[config.mk]
export PLATFORM = asap7
export DESIGN_NAME = gps_spi_rx
export DESIGN_NICKNAME = d
export VERILOG_FILES = /design/src/rtl/gps_spi_rx.sv
export SDC_FILE = /design/constraint.sdc
export NUM_CORES = 1
export LEC_CHECK = 0
export ABC_CLOCK_PERIOD_IN_PS = 271
export BUFFER_PORTS_ARGS = -buffer_cell BUFx4_ASAP7_75t_R
export CAP_MARGIN = 15
export CORE_MARGIN = 1
export CORE_UTILIZATION = 54
export CORNER = TC
export DETAILED_ROUTE_END_ITERATION = 12
export PLACE_DENSITY = 0.83
export SETUP_SLACK_MARGIN = 50.0
export SLEW_MARGIN = 30
export SYNTH_ARGS = -nofsm -noshare
export SYNTH_HDL_FRONTEND = slang
export SYNTH_SLANG_ARGS = --single-unit
export TNS_END_PERCENT = 10
[constraint.sdc]
# times in ps, capacitances in fF
create_clock -name MCU_CLK_25_000 -period 271 [get_ports MCU_CLK_25_000]
set_input_delay 13.55 -clock MCU_CLK_25_000 [delete_from_list [all_inputs] [get_ports MCU_CLK_25_000]]
set_output_delay 13.55 -clock MCU_CLK_25_000 [all_outputs]
set_load 0.5 [all_outputs]
[src/rtl/gps_spi_rx.sv]
`timescale 1ns/1ps
`default_nettype none
// +--------------------------------------------------------------------------+
// | gps_spi_rx : SPI mode-0 slave receiver for packed GPS I/Q bytes, with a  |
// | first-word-fall-through byte FIFO.          Revision 1.0                 |
// +--------------------------------------------------------------------------+
module gps_spi_rx #(
  parameter int FIFO_DEPTH  = 4,
  parameter int SYNC_STAGES = 2
) (
  input  logic       MCU_CLK_25_000,
  input  logic       RESET,
  input  logic       SPI_SCK,
  input  logic       SPI_SS,
  input  logic       SPI_MOSI,
  input  logic       RX_READY,
  output logic [7:0] RX_DATA,
  output logic       RX_VALID,
  output logic [3:0] SAMPLE,
  output logic       FRAME_ACTIVE,
  output logic [7:0] FRAME_BYTES,
  output logic       OVERRUN,
  output logic       FRAME_ERR
);

  localparam int AW = $clog2(FIFO_DEPTH);

  typedef enum logic [0:0] {IDLE = 1'b0, SHIFT = 1'b1} state_t;

  state_t                 r_state, w_state_nxt;
  logic [SYNC_STAGES-1:0] r_sck_sync, r_ss_sync, r_mosi_sync;
  logic                   r_sck_d, r_ss_d;
  logic [SYNC_STAGES:0]   r_sync_fill;
  logic                   w_sck, w_ss, w_mosi;
  logic                   w_sck_rise, w_ss_fall, w_ss_rise;
  logic                   w_start, w_shift_en, w_abort_err;
  logic [2:0]             r_bit_cnt;
  logic [7:0]             r_shreg;
  logic                   r_push;
  logic [7:0]             r_frame_bytes;
  logic                   r_frame_err;
  logic                   r_overrun;
  logic [7:0]             r_mem [FIFO_DEPTH];
  logic [AW:0]            r_wr_ptr, r_rd_ptr;
  logic                   w_empty, w_full, w_pop, w_wr_en;

  always_ff @(posedge MCU_CLK_25_000) begin
    if (RESET) begin
      r_sck_sync  <= '0;
      r_ss_sync   <= '1;
      r_mosi_sync <= '0;
      r_sck_d     <= 1'b0;
      r_ss_d      <= 1'b1;
      r_sync_fill <= '0;
    end else begin
      r_sck_sync  <= {r_sck_sync[SYNC_STAGES-2:0], SPI_SCK};
      r_ss_sync   <= {r_ss_sync[SYNC_STAGES-2:0], SPI_SS};
      r_mosi_sync <= {r_mosi_sync[SYNC_STAGES-2:0], SPI_MOSI};
      r_sck_d     <= w_sck;
      r_ss_d      <= w_ss;
      r_sync_fill <= {r_sync_fill[SYNC_STAGES-1:0], 1'b1};
    end
  end

  assign w_sck      = r_sck_sync[SYNC_STAGES-1];
  assign w_ss       = r_ss_sync[SYNC_STAGES-1];
  assign w_mosi     = r_mosi_sync[SYNC_STAGES-1];
  assign w_sck_rise = w_sck & ~r_sck_d;
  assign w_ss_rise  = w_ss & ~r_ss_d;
  // The reset-forced SS=1 in the chain must not look like a real high: a falling
  // edge only counts once both compared samples came from the pin after reset.
  assign w_ss_fall  = ~w_ss & r_ss_d & r_sync_fill[SYNC_STAGES];

  always_comb begin
    w_state_nxt = r_state;
    w_start     = 1'b0;
    w_shift_en  = 1'b0;
    w_abort_err = 1'b0;
    case (r_state)
      IDLE: begin
        if (w_ss_fall) begin
          w_state_nxt = SHIFT;
          w_start     = 1'b1;
        end
      end
      SHIFT: begin
        if (w_ss_rise) begin
          w_state_nxt = IDLE;
          w_abort_err = (r_bit_cnt != 3'd0);
        end else if (w_sck_rise) begin
          w_shift_en = 1'b1;
        end
      end
      default: w_state_nxt = IDLE;
    endcase
  end

  always_ff @(posedge MCU_CLK_25_000) begin
    if (RESET) begin
      r_state       <= IDLE;
      r_bit_cnt     <= 3'd0;
      r_shreg       <= 8'd0;
      r_push        <= 1'b0;
      r_frame_bytes <= 8'd0;
      r_frame_err   <= 1'b0;
    end else begin
      r_state     <= w_state_nxt;
      r_push      <= 1'b0;
      r_frame_err <= w_abort_err;
      if (w_start) begin
        r_bit_cnt     <= 3'd0;
        r_frame_bytes <= 8'd0;
      end
      if (w_shift_en) begin
        r_shreg   <= {r_shreg[6:0], w_mosi};
        r_bit_cnt <= r_bit_cnt + 3'd1;
        if (r_bit_cnt == 3'd7) begin
          r_push <= 1'b1;
          if (r_frame_bytes != 8'hFF) r_frame_bytes <= r_frame_bytes + 8'd1;
        end
      end
    end
  end

  assign w_empty = (r_wr_ptr == r_rd_ptr);
  assign w_full  = (r_wr_ptr[AW] != r_rd_ptr[AW]) &&
                   (r_wr_ptr[AW-1:0] == r_rd_ptr[AW-1:0]);
  assign w_pop   = ~w_empty & RX_READY;
  // When full, a simultaneous pop frees the head slot that the write reuses.
  assign w_wr_en = r_push & (~w_full | w_pop);

  always_ff @(posedge MCU_CLK_25_000) begin
    if (w_wr_en) r_mem[r_wr_ptr[AW-1:0]] <= r_shreg;
  end

  always_ff @(posedge MCU_CLK_25_000) begin
    if (RESET) begin
      r_wr_ptr  <= '0;
      r_rd_ptr  <= '0;
      r_overrun <= 1'b0;
    end else begin
      if (w_wr_en) r_wr_ptr <= r_wr_ptr + (AW+1)'(1);
      if (w_pop)   r_rd_ptr <= r_rd_ptr + (AW+1)'(1);
      if (r_push && w_full && !w_pop) r_overrun <= 1'b1;
    end
  end

  assign RX_VALID     = ~w_empty;
  assign RX_DATA      = w_empty ? 8'h00 : r_mem[r_rd_ptr[AW-1:0]];
  assign SAMPLE       = RX_DATA[7:4];
  assign FRAME_ACTIVE = (r_state == SHIFT);
  assign FRAME_BYTES  = r_frame_bytes;
  assign OVERRUN      = r_overrun;
  assign FRAME_ERR    = r_frame_err;

endmodule
`default_nettype wire

### After elaboration in Yosys (flattened, before gate mapping)

Memories as Yosys holds them, arrays and structs flattened. A register that Yosys moved wholly into a read port is not among the register bits.
Index checks and enable logic that the tools add are counted.

| cells by class | value |
|---|---|
| reductions and logical operators | 8 |
| equality and inequality tests | 5 |
| mux-type cells | 20 |
| bitwise logic cells | 15 |
| $add $sub $neg | 4 |

Operators with widths:

| kind | number |
|---|---|
| $mux 8 | 5 |
| $mux 1 | 10 |
| $add 3x1->3 const B | 3 |
| $add 8x1->8 const B | 1 |
| $ne 8x8->1 const B | 1 |
| $not 1->1 | 8 |
| $and 1x1->1 | 6 |
| $mux 3 | 2 |
| $mux 2 | 2 |
| $eq 3x3->1 | 1 |
| $eq 3x3->1 const B | 1 |
| $logic_and 1x1->1 | 3 |
| $reduce_bool 3->1 | 1 |
| $reduce_or 3->1 | 1 |
| $eq 2x2->1 | 1 |
| $pmux 1 s2 | 1 |
| $reduce_bool 2->1 | 1 |
| $reduce_or 2->1 | 1 |
| $logic_not 1->1 | 1 |
| $ne 1x1->1 | 1 |
| $or 1x1->1 | 1 |

| storage, ports and cells | value |
|---|---|
| output and inout bits | 24 |
| memories | 1 |
| flip-flop bits (word level) | 40 |
| bits in writable memories | 32 |
| word-level logic and storage cells | 69 |
| input port bits | 6 |

Memory list:

| memory | depth | width | read ports | clocked after memory_dff | write ports | RTL line | RTL |
|---|---|---|---|---|---|---|---|
| r_mem | 4 | 8 | 1 | 1 | 1 | 43 | `logic [7:0] r_mem [FIFO_DEPTH];` |

### Logic depth before layout (Yosys ltp)

Gate-level depths: netlist of run 1.

| depth | value |
|---|---|
| depth in word-level cells | 9 |
| depth in mapped cells | 7 |
| gate-level depth less buffers | 5 |

### Least setup slack after synthesis of run 1

No wires, ideal clock.

| timing | value |
|---|---|
| kind | register to register |
| from | reg r_wr_ptr[0] |
| to | mem r_mem[2][6] |
| cell stages (with the launch flop) | 8 |
| path buffers | 2 |
| arrival | 264.1 ps |
| setup time | 17.6 ps |
| path slack | -10.7 ps |
| required time | 253.4 ps |
| period minus slack after synthesis | 281.7 ps |
| path through | DFFHQNx1 -> XOR2x2 -> OR4x1 -> AND4x1 -> BUFx3 -> BUFx3 -> NAND2x1 -> OA21x2 |

| on the way | value |
|---|---|
| word-level cells in the longest chain between the ends | 7 |
| elaborated cells on any way between the ends | 10 |
| classes of those cells | eq/ne: 2; mux: 2; bitwise: 5; reduce/logical: 1 |

RTL lines:

| item | RTL line | RTL |
|---|---|---|
| from (decl) | 44 | `logic [AW:0] r_wr_ptr, r_rd_ptr;` |
| from (signal assigned) | 142 | `if (w_wr_en) r_wr_ptr <= r_wr_ptr + (AW+1)'(1);` |
| $eq 3x3->1 / $eq 2x2->1 (equally long branches) | 125, 127 |  |
| $not 1->1 / $logic_and 1x1->1 (equally long branches) | 128, 126 |  |
| $and 1x1->1 / $not 1->1 (equally long branches) | 128, 130 |  |
| $or 1x1->1 | 130 | `assign w_wr_en = r_push & (~w_full \| w_pop);` |
| $and 1x1->1 | 130 |  |
| $mux 1 | 133 | `if (w_wr_en) r_mem[r_wr_ptr[AW-1:0]] <= r_shreg;` |
| $mux 1 (not written as such) | 133 |  |
| to (decl) | 43 |  |

Parallel ways exist; a longest one is shown, timed or not.

### Worst setup path after layout of run 1

| timing | value |
|---|---|
| from | reg r_rd_ptr[2] |
| to | out RX_DATA[5] |

| on the way | value |
|---|---|
| word-level cells in the longest chain between the ends | 2 |

RTL lines:

| item | RTL line | RTL |
|---|---|---|
| from (decl) | 44 |  |
| from (signal assigned) | 143 | `if (w_pop) r_rd_ptr <= r_rd_ptr + (AW+1)'(1);` |
| $eq 3x3->1 | 125 | `assign w_empty = (r_wr_ptr == r_rd_ptr);` |
| $mux 8 | 149 | `assign RX_DATA = w_empty ? 8'h00 : r_mem[r_rd_ptr[AW-1:0]];` |
| to (decl) | 17 | `output logic [7:0] RX_DATA,` |

No other way between the ends.

==> key figures, run 1 <==
Status
  – Status: finished, violations left
  – Failing checks: negative setup slack

Routing
  – Vias: 3240
  – M4 wire len: 57 µm
  – Via density: 6.44
  – DRT Pass-1 Iters: 4
  – Wire length on M2: 332 µm
  – M3 WL: 408 µm
  – Avg WL per Cell: 1.63 µm
  – Post-route ant nets: 0
  – First DRT Iteration DRCs: 88
  – Top sig layer: M5
  – DRT Wirelength: 821 µm
  – Residual DRC count: 0

Clock network
  – Worst-path clk slew: 38 ps
  – Worst-Skew Late Latency: 65 ps
  – CTS root buffer: BUFx2
  – CTS buffer count: 9
  – CTS tree: done
  – Clk sinks: 74
  – H-tree depth: 3
  – Worst-case clock buffer depth: 2

Final layout
  – P&R area growth vs syn: 19.9%
  – Most frequent cells in the layout: DFFHQNx1 (74), INVx1 (51), NAND2x1 (40)
  – Commonest non-fill, non-tap cell in the layout: DFFHQNx1
  – Antenna diode count: 0
  – Number of nets in the layout: 436
  – Fraction of layout cells with a size suffix above 1: 42.5%
  – Fill count: 391
  – Storage element area: 21.6 µm²
  – Cell Count, Final, Fillers Out: 503
  – Area of the multi-input gates: 23.5 µm²

Worst setup path
  – CP delay by family, top: buffers and inverters
  – Crit path kind: reg2out
  – R2R setup slack: -7 ps
  – Worst path slowest cell: DFFHQNx1
  – CP bufs+invs: 3
  – Slowest stage delay, CP: 61 ps
  – Worst Path Arrival: 281 ps
  – Element type at the critical path start: flop
  – Critical Path, Cell by Cell: BUFx3 -> XOR2x2 -> OR3x1 -> BUFx6f -> OA21x2 -> BUFx4f
  – Worst r2r path cells: 7
  – Crit Path Max Fanout: 5
  – Worst setup EP type: primary output
  – CP required: 257 ps
  – Reg2Reg Capture Point: r_mem[1][3]$_DFFE_PP_
  – Worst reg2reg path startpoint: r_rd_ptr[2]$_SDFFE_PP0P_

Global routing
  – Largest net degree at the start of global routing: 33
  – First-pass GRT wire length: 1360 µm
  – Vias in the first global route: 3034
  – Total gr overflow: 0
  – GRT Overall Usage: 7.80%

STA
  – Endpoints failing hold: 0
  – Fin crit share: 109%
  – Max-slew violation count: 0
  – Relative slew slack: 76.3%
  – # setup viols final: 23
  – F_max: 3390 MHz
  – RSZ-0062 raised after global routing: true
  – Clk_skew: 5.71 ps
  – Worst setup margin: -23.7 ps
  – Least-Margin Pin Slew: 75.8 ps
  – Final min period: 295 ps

Hold path
  – Hold depth: 4
  – Worst Hold Class: in2reg
  – Hold_sp: RX_READY
  – Hold Crit Endpoint: r_rd_ptr[0]$_SDFFE_PP0P_

Floorplan
  – Die area: 132 µm²
  – Initial core utilization: 56.1%
  – Die Span X: 11.5 µm
  – Core Region: 86.8 µm²
  – Io pins: 30
  – # rows: 34
  – Die span in y: 11.5 µm

Yosys
  – Cells after synthesis: 376
  – Synthesized flop and latch total: 74
  – Synthesized cell area: 48.7 µm²
  – Warnings, synthesis: 1
  – Register area share after synthesis: 44.3%
  – Ys async rst share: 0%
  – Ys flop type: DFFHQNx1
  – Syn nets: 382
  – Mean Syn Cell Area: 0.129 µm²
  – Synth cell types: 25

Placement
  – Port Buffers: 29
  – Placed insts: 468
  – Hpwl dp: 588 µm
  – Post-Place Setup Slack: 5.11 ps
  – Placer Congestion: 0.539

Power and ir drop
  – PwrDens: 9650 nW/µm²
  – Worst IR drop on VDD: 4.11 mV
  – Lkg Pwr: 68.0 nW

Job
  – Max-Cap Viols: 0
[kinds of logic after synthesis]
kind of cell,share of synthesized area [%]
AND/OR/NAND/NOR,21.6
AO/OA/AOI/OAI,23.0
XOR/XNOR,2.31
buffers and inverters,8.81
flip-flops,44.3
[stage by stage]
step	utilization [%]	area [µm²]	power, W	hold WS [ps]	TNS, ps
floorplan	-	49.0	0.000345	19.6	-27.3
global placement	62.1	53.9	0.000348	44.0	0
detailed placement	62.1	53.9	0.000348	44.3	0
CTS	66.5	57.6	0.000564	0.819	-333
global route	67.3	58.4	0.000576	1.79	-556
finish	67.3	58.4	0.000564	5.18	-319
[state kept, by name, indices dropped and copies added, names as in the netlist, named ones only]
register / count
OVERRUN: 1
r_ss_d: 1
r_rd_ptr: 3
r_sync_fill: 3
FRAME_ERR: 1
r_mosi_sync: 2
r_sck_d: 1
FRAME_ACTIVE: 1
r_wr_ptr: 3
r_ss_sync: 2
r_bit_cnt: 3
r_mem: 32
r_sck_sync: 2
r_push: 1
FRAME_BYTES: 8
r_shreg: 8
[power breakdown]
group / leakage [nW] / switching (W) / internal (W)
clock network: 2.33 / 0.000119 / 0.000108
registers: 16.1 / 0.00000143 / 0.000321
logic: 49.6 / 0.00000703 / 0.00000681
[area by class of cell]
type                            instances  area share (%)
Multi-Input combinational cell        224            40.2
Sequential cell                        74            37.0
Timing Repair Buffer                   69            12.3
Inverter                               52            3.92
Tap cell                               68            3.40
Clock buffer                           12            2.57
Clock inverter                          4           0.574
[Yosys cell counts, types with 8 or more instances]
library cell  number  area, µm²
AOI21x1           16       1.87
AND2x2            10      0.875
DFFHQNx1          74       21.6
NOR2x1            11      0.962
OA21x2            34       3.47
INVx1             52       2.27
BUFx2             22       1.60
OA211x2           26       3.03
OAI21x1            8      0.933
NAND2x1           48       4.20
AO21x1             9      0.787
OR3x1              8      0.700
AND3x1            24       2.10
[how the worst max path moves through the flow]
stage,from,to,slack [ps],cells after the start
2_1_floorplan,FRAME_BYTES[0]$_SDFF_PP0_,FRAME_BYTES[4]$_SDFF_PP0_,-6,7
3_5_place_dp,r_wr_ptr[2]$_SDFFE_PP0P_,r_mem[1][3]$_DFFE_PP_,5,6
4_1_cts,r_rd_ptr[2]$_SDFFE_PP0P_,SAMPLE[1],-26,6
3_3_place_gp,r_wr_ptr[2]$_SDFFE_PP0P_,r_mem[1][3]$_DFFE_PP_,9,6
5_1_grt,r_rd_ptr[2]$_SDFFE_PP0P_,SAMPLE[0],-34,6
6_report,r_rd_ptr[2]$_SDFFE_PP0P_,RX_DATA[5],-24,6
[metal layers]
layer | vias up | track usage [%]
M7 | - | 0
M6 | 0 | 0
M5 | 0 | 2.86
M4 | 30 | 1.89
M3 | 143 | 15.4
M2 | 1712 | 18.0
M1 | 1355 | -
[tightest hold or removal path: cells and delay by family]
kind	cells	cell delay (ps)
compound gates	1	17
buf+inv	2	41
simple gates	1	16
[timing repair]
action / CTS / global route
cloned: 1 / 0
endpoints found under the hold margin: 18 / 5
endpoints found under the setup margin: 60 / 64
gates resized for setup: 30 / 10
pin swaps: 23 / 28
setup buffers: 4 / 1
hold buffers: 10 / 3
(Power assumes the default switching activity.)
==> inputs of run 2 (changes only) <==
ABC_AREA = 1   (was default)
PLACE_DENSITY = 0.82   (was 0.83)
==> key figures, run 2 <==
Status
  – Status: finished, violations left
  – Failing checks: negative setup slack

Clock network
  – Worst-path clk slew: 40 ps (+3 ps)
  – CTS tree: done
  – CTS root buffer: BUFx2
  – Worst-Skew Late Latency: 66 ps (about the same)
  – H-tree depth: 3 (unchanged)
  – Clk sinks: 74 (unchanged)
  – CTS buffer count: 9 (unchanged)
  – Worst-case clock buffer depth: 2 (unchanged)

Yosys
  – Ys flop type: DFFHQNx1
  – Yosys top cell area share: 40.3% (-4.0 points)
  – Area leader, netlist: DFFHQNx1
  – Top post-synthesis cells by area: DFFHQNx1 (40%), OAI21x1 (16%), OA21x2 (8.2%), INVx1 (5.2%), AOI21x1 (4.8%)
  – Post-synth top cells: DFFHQNx1 (74), OAI21x1 (74), INVx1 (64)
  – Syn nets: 421 (+10%)
  – Synthesized flop and latch total: 74 (unchanged)
  – Synthesized cell area: 53.5 µm² (+9.9%)
  – Register area share after synthesis: 40.3% (-4.0 points)
  – Cells after synthesis: 415 (+10%)
  – Mean Syn Cell Area: 0.129 µm² (-0.42%)
  – Ys async rst share: 0% (unchanged)
  – Warnings, synthesis: 1 (unchanged)
  – Synth cell types: 24 (-4.0%)

Routing
  – DRT Wirelength: 884 µm (+7.7%)
  – Vias: 3432 (+5.9%)
  – Via density: 6.41 (-0.41%)
  – First DRT Iteration DRCs: 47 (-47%)
  – Post-route ant nets: 0 (unchanged)
  – DRT Pass-1 Iters: 4 (unchanged)
  – Residual DRC count: 0 (unchanged)
  – Avg WL per Cell: 1.65 µm (+1.2%)

Final layout
  – Final instance area: 63.0 µm² (+7.9%)
  – Max FFs per register: 32 (unchanged)
  – Commonest non-fill, non-tap cell in the layout: OAI21x1
  – Number of nets in the layout: 464 (+6.4%)
  – Most frequent cells in the layout: OAI21x1 (74), DFFHQNx1 (70), INVx1 (57)
  – Util after Layout: 65.6% (-1.7 points)
  – Fraction of layout cells with a size suffix above 1: 35.2% (-7.3 points)
  – P&R area growth vs syn: 17.7%
  – Antenna diode count: 0 (unchanged)

Power and ir drop
  – Sw power: 0.000130 W (+1.6%)
  – Switch share: 20.3% (-2.4 points)
  – Worst IR drop on VDD: 4.51 mV (+9.7%)
  – Int Power: 0.000510 W (+17%)
  – Logic pwr share: 2.1% (-0.4 points)
  – Clock share of power: 47.4% (+7.1 points)
  – Lkg Pwr: 67.7 nW (-0.57%)
  – Design Power: 0.000640 W (+14%)
  – Seq pwr share: 50.5% (-6.8 points)
  – PwrDens: 10200 nW/µm² (+5.3%)

Worst setup path
  – Worst path slowest cell: DFFHQNx1
  – Critical Path, Cell by Cell: INVx3 -> OA21x2 -> OA21x2 -> OA21x2 -> BUFx4f
  – Slowest stage delay, CP: 70 ps (+9 ps)
  – Crit Path Max Fanout: 16 (+11)
  – CP bufs+invs: 2 (-1)
  – CP delay by family, top: compound AO/OA/AOI/OAI gates
  – Element type at the critical path start: flop
  – Crit path kind: reg2out
  – CP required: 257 ps (about the same)
  – Worst setup EP type: primary output
  – Worst Path Arrival: 261 ps (-21 ps)
  – Worst path most repeated cell: OA21x2

Global routing
  – Total gr overflow: 0 (unchanged)
  – Vias in the first global route: 3309 (+9.1%)
  – Largest net degree at the start of global routing: 28 (-15%)
  – First-pass GRT wire length: 1480 µm (+8.4%)
  – GRT Overall Usage: 8.20% (+0.40 points)

STA
  – Clk_skew: 6.51 ps (+0.795 ps)
  – Relative slew slack: 57.1% (-19 points)
  – Worst setup margin: -3.16 ps (+20.5 ps)
  – Final min period: 274 ps (-20.5 ps)
  – Endpoints failing hold: 0 (unchanged)
  – # setup viols final: 8 (-65%)
  – Max-slew violation count: 0 (unchanged)
  – F_max: 3650 MHz (+7.5%)
  – Fin crit share: 101% (-7.6 points)
  – RSZ-0062 raised after global routing: true
  – Least-Margin Pin Slew: 137 ps (+61.5 ps)

Floorplan
  – Initial core utilization: 55.7% (-0.41 points)
  – Die Span X: 12.0 µm (+4.0%)
  – Die span in y: 12.0 µm (+4.0%)
  – Die area: 143 µm² (+8.2%)
  – Core Region: 96.1 µm² (+11%)
  – # rows: 36 (+5.9%)
  – Io pins: 30 (unchanged)

Placement
  – Hpwl dp: 617 µm (+4.9%)
  – Placer Congestion: 0.527 (-2.4%)
  – Port Buffers: 29 (unchanged)
  – Placed inst area: 57.2 µm² (+6.3%)

Job
  – Max-Cap Viols: 0 (unchanged)

Hold path
  – Worst Hold Class: in2reg
-- run 2: worst paths after layout --
path,from,to,slack (ps),depth (start not counted)
setup / recovery,flop,SAMPLE[1],-3,5
hold / removal,RESET,r_sync_fill[0]$_DFF_P_,7,3
setup reg to reg,r_wr_ptr[1]$_SDFFE_PP0P_,r_mem[0][6]$_DFFE_PP_,13,7
hold reg to reg,r_ss_sync[0]$_SDFF_PP1_,r_ss_sync[1]$_SDFF_PP1_,45,1
-- run 2: final cells by class --
| cell class | instances | area, µm² |
|---|---|---|
| Fill cell | 461 | 33.1 |
| Multi-Input combinational cell | 249 | 27.5 |
| Sequential cell | 74 | 21.6 |
| Timing Repair Buffer | 59 | 6.14 |
| Inverter | 65 | 2.99 |
| Clock buffer | 15 | 2.49 |
| Tap cell | 72 | 2.10 |
| Clock inverter | 1 | 0.117 |
-- run 2: tightest hold or removal path, delay by kind of cell --
family   cells  cell delay (ps)
buf+inv      3               73
-- run 2: stage by stage --
| step | setup TNS (ps) | cells | hold WS [ps] | worst slack [ps] |
|---|---|---|---|---|
| after floorplan | 0 | 415 | 20.6 | 28.6 |
| after global placement | 0 | 499 | 45.2 | 23.3 |
| after detailed placement | 0 | 499 | 45.3 | 20.1 |
| after CTS | -42.2 | 532 | 0.784 | -5.81 |
| after global routing | -166 | 535 | 4.32 | -16.6 |
| final | -16.9 | 535 | 6.67 | -3.16 |
-- run 2: what timing repair did --
| action | in CTS | in global routing |
|---|---|---|
| cloned | 1 | 0 |
| hold buffers | 9 | 3 |
| setup endpoints to repair | 63 | 72 |
| resized for setup | 34 | 17 |
| setup buffers | 7 | 0 |
| pin swaps | 20 | 19 |
| hold endpoints to repair | 7 | 3 |
-- run 2: kinds of logic (layout without fill, tap and decap cells) --
group,count (synthesis),in the layout,share of synthesized area [%]
AO/OA/AOI/OAI,163,163,33.4
XOR/XNOR,11,11,3.35
buffers and inverters,93,140,9.84
flip-flops,74,74,40.3
AND/OR/NAND/NOR,74,75,13.1
-- run 2: power by group through the flow --
stage	Combinational, W	Sequential (W)	Clock [W]
2_1_floorplan	0.00000786	0.000338	0
3_3_place_gp	0.0000103	0.000338	0
3_5_place_dp	0.0000104	0.000338	0
4_1_cts	0.0000127	0.000323	0.000305
5_1_grt	0.0000144	0.000323	0.000314
6_report	0.0000136	0.000323	0.000303
-- run 2: per-layer routing --
metal  vias to the layer above  track usage, %  wire [µm]
M4                          27            2.44         68
M1                        1419               -          -
M3                         156            16.8        458
M2                        1830            18.4        337
M6                           0               0          0
M5                           0            2.41         20
M7                           -               0          0
==> inputs of run 3 (changes only) <==
CTS_BUF_LIST = BUFx16f_ASAP7_75t_R   (was default)
RECOVER_POWER = 50   (was default)
==> key figures, run 3 (synthesis gave the netlist of run 2 again) <==
Final layout
  – Commonest non-fill, non-tap cell in the layout: OAI21x1
  – Area of the multi-input gates: 26.9 µm² (-2.3%)
  – P&R area growth vs syn: 17.1%
  – Antenna diode count: 0 (unchanged)
  – Util after Layout: 65.3% (-0.32 points)
  – Most frequent cells in the layout: OAI21x1 (74), DFFHQNx1 (71), INVx1 (64)
  – Fill count: 459 (-0.43%)
  – Fraction of layout cells with a size suffix above 1: 30.3% (-4.9 points)
  – Max FFs per register: 32 (unchanged)
  – Number of nets in the layout: 456 (-1.7%)
  – Storage element area: 21.6 µm² (about the same)

Floorplan
  – Core Region: 96.1 µm² (unchanged)
  – Die span in y: 12.0 µm (unchanged)
  – Initial core utilization: 55.7% (unchanged)
  – # rows: 36 (unchanged)
  – Die area: 143 µm² (unchanged)
  – Die Span X: 12.0 µm (unchanged)
  – Io pins: 30 (unchanged)

STA
  – Setup TNS: 0 ps (+16.9 ps)
  – Least-Margin Pin Slew: 132 ps (-5.17 ps)
  – Endpoints failing hold: 0 (unchanged)
  – F_max: 3850 MHz (+5.6%)
  – Clk_skew: 3.32 ps (-3.19 ps)
  – Fin crit share: 95.8% (-5.4 points)
  – Max-slew violation count: 0 (unchanged)
  – Final min period: 260 ps (-14.5 ps)
  – # setup viols final: 0 (-8)
  – Relative slew slack: 58.7% (+1.6 points)
  – RSZ-0062 raised after global routing: true

Worst setup path
  – Critical Path, Cell by Cell: BUFx2 -> XNOR2x2 -> NAND2x1 -> OAI21x1 -> BUFx6f -> OAI21x1 -> OAI21x1
  – Worst path slowest cell: DFFHQNx2
  – Worst Path Arrival: 289 ps (+29 ps)
  – Worst setup EP type: flop
  – Crit path kind: reg2reg
  – Crit Path Max Fanout: 19 (+3)
  – Slowest stage delay, CP: 64 ps (-6 ps)
  – Element type at the critical path start: flop
  – Worst path most repeated cell: OAI21x1
  – CP required: 301 ps (+43 ps)

Routing
  – Vias: 3435 (+0.087%)
  – Residual DRC count: 0 (unchanged)
  – Via density: 6.52 (+1.6%)
  – Post-route ant nets: 0 (unchanged)
  – First DRT Iteration DRCs: 64 (+36%)
  – DRT Pass-1 Iters: 3 (-1)
  – DRT Wirelength: 900 µm (+1.8%)
  – Avg WL per Cell: 1.71 µm (+3.4%)

Global routing
  – GRT Overall Usage: 8.24% (+0.045 points)
  – Total gr overflow: 0 (unchanged)
  – First-pass GRT wire length: 1490 µm (+0.68%)
  – Vias in the first global route: 3226 (-2.5%)
  – Largest net degree at the start of global routing: 28 (unchanged)

Hold path
  – Worst Hold Class: in2reg

Job
  – Max-Cap Viols: 0 (unchanged)

Clock network
  – Worst-Skew Late Latency: 47 ps (-19 ps)
  – CTS root buffer: BUFx16f
  – CTS tree: done
  – Clk sinks: 74 (unchanged)
  – Worst-path clk slew: 11 ps (-30 ps)
  – H-tree depth: 3 (unchanged)
  – Worst-case clock buffer depth: 2 (unchanged)
  – CTS buffer count: 9 (unchanged)

Power and ir drop
  – Lkg Pwr: 66.8 nW (-1.3%)
  – Worst IR drop on VDD: 5.45 mV (+21%)
  – PwrDens: 12700 nW/µm² (+25%)

Placement
  – Port Buffers: 29 (unchanged)
  – Placer Congestion: 0.527 (unchanged)
  – Hpwl dp: 617 µm (unchanged)

Status
  – Status: completed
-- run 3: cell count changes in the layout (fill, tap and decap cells not counted), moves of 4 or more --
cell	previous run	this run
INVx1	57	64
NOR2x1	22	27
BUFx2	21	8
NOR2x2	6	1
NAND2x2	10	6
NAND2x1	17	21
BUFx16f	0	12
BUFx6f	10	3
-- run 3: cell type report --
cell class                 count  area share, %
multi-input combinational    249           42.9
clock inverter                 4          0.465
inverter                      65           4.58
timing repair buffer          51           8.09
clock buffer                  12           6.14
sequential                    74           34.5
tap                           72           3.35
-- run 3: stage by stage --
stage / instance area (µm²) / hold WS [ps] / total power [W] / instances / setup slack, ps
2_1_floorplan: 53.5 / 20.6 / 0.000346 / 415 / 28.6
3_3_place_gp: 57.2 / 45.2 / 0.000348 / 499 / 23.3
5_1_grt: 62.7 / 8.56 / 0.000809 / 527 / 8.47
3_5_place_dp: 57.2 / 45.3 / 0.000348 / 499 / 20.1
4_1_cts: 62.6 / 5.97 / 0.000799 / 526 / 18.5
6_report: 62.7 / 7.18 / 0.000796 / 527 / 11.3
-- run 3: timing repair --
item	in CTS	in global routing
hold endpoints to repair	3	0
gates resized for setup	16	2
hold buffers	3	0
setup buffers	7	1
cloned	1	0
pin swaps	4	2
setup endpoints to repair	59	61
-- run 3: where the power goes --
| group | switching, W | internal (W) | total, W |
|---|---|---|---|
| clock | 0.000147 | 0.000308 | 0.000455 |
| sequential | 0.00000157 | 0.000329 | 0.000330 |
| combinational | 0.00000661 | 0.00000425 | 0.0000109 |
-- run 3: worst max-delay path, delay by kind of cell, from the launching register on --
family	cells	cell delay (ps)
AOI/OAI and AO/OA	3	57
buffers and inverters	2	70
and+or+nand+nor	1	10
DFF	1	64
xor gates and xnor gates	1	32
-- run 3: final timing paths --
path	start	endpoint	slack, ps	cells after the start
hold reg to reg	r_ss_sync[0]$_SDFF_PP1_	r_ss_sync[1]$_SDFF_PP1_	46	1
hold / removal	RX_READY	r_rd_ptr[2]$_SDFFE_PP0P_	7	3
setup reg to reg	r_wr_ptr[1]$_SDFFE_PP0P_	r_mem[1][6]$_DFFE_PP_	11	7
setup / recovery	r_wr_ptr[1]$_SDFFE_PP0P_	r_mem[1][6]$_DFFE_PP_	11	7
-- run 3: per-layer routing --
metal | routed length (µm) | up-vias | part of all wire (%) | GRT usage, %
M1 | - | 1403 | - | -
M6 | 0 | 0 | 0 | 0
M3 | 470 | 123 | 52 | 17.2
M4 | 60 | 28 | 6.7 | 2.13
M7 | 0 | - | 0 | 0
M5 | 20 | 0 | 2.2 | 2.17
M2 | 347 | 1881 | 39 | 18.6
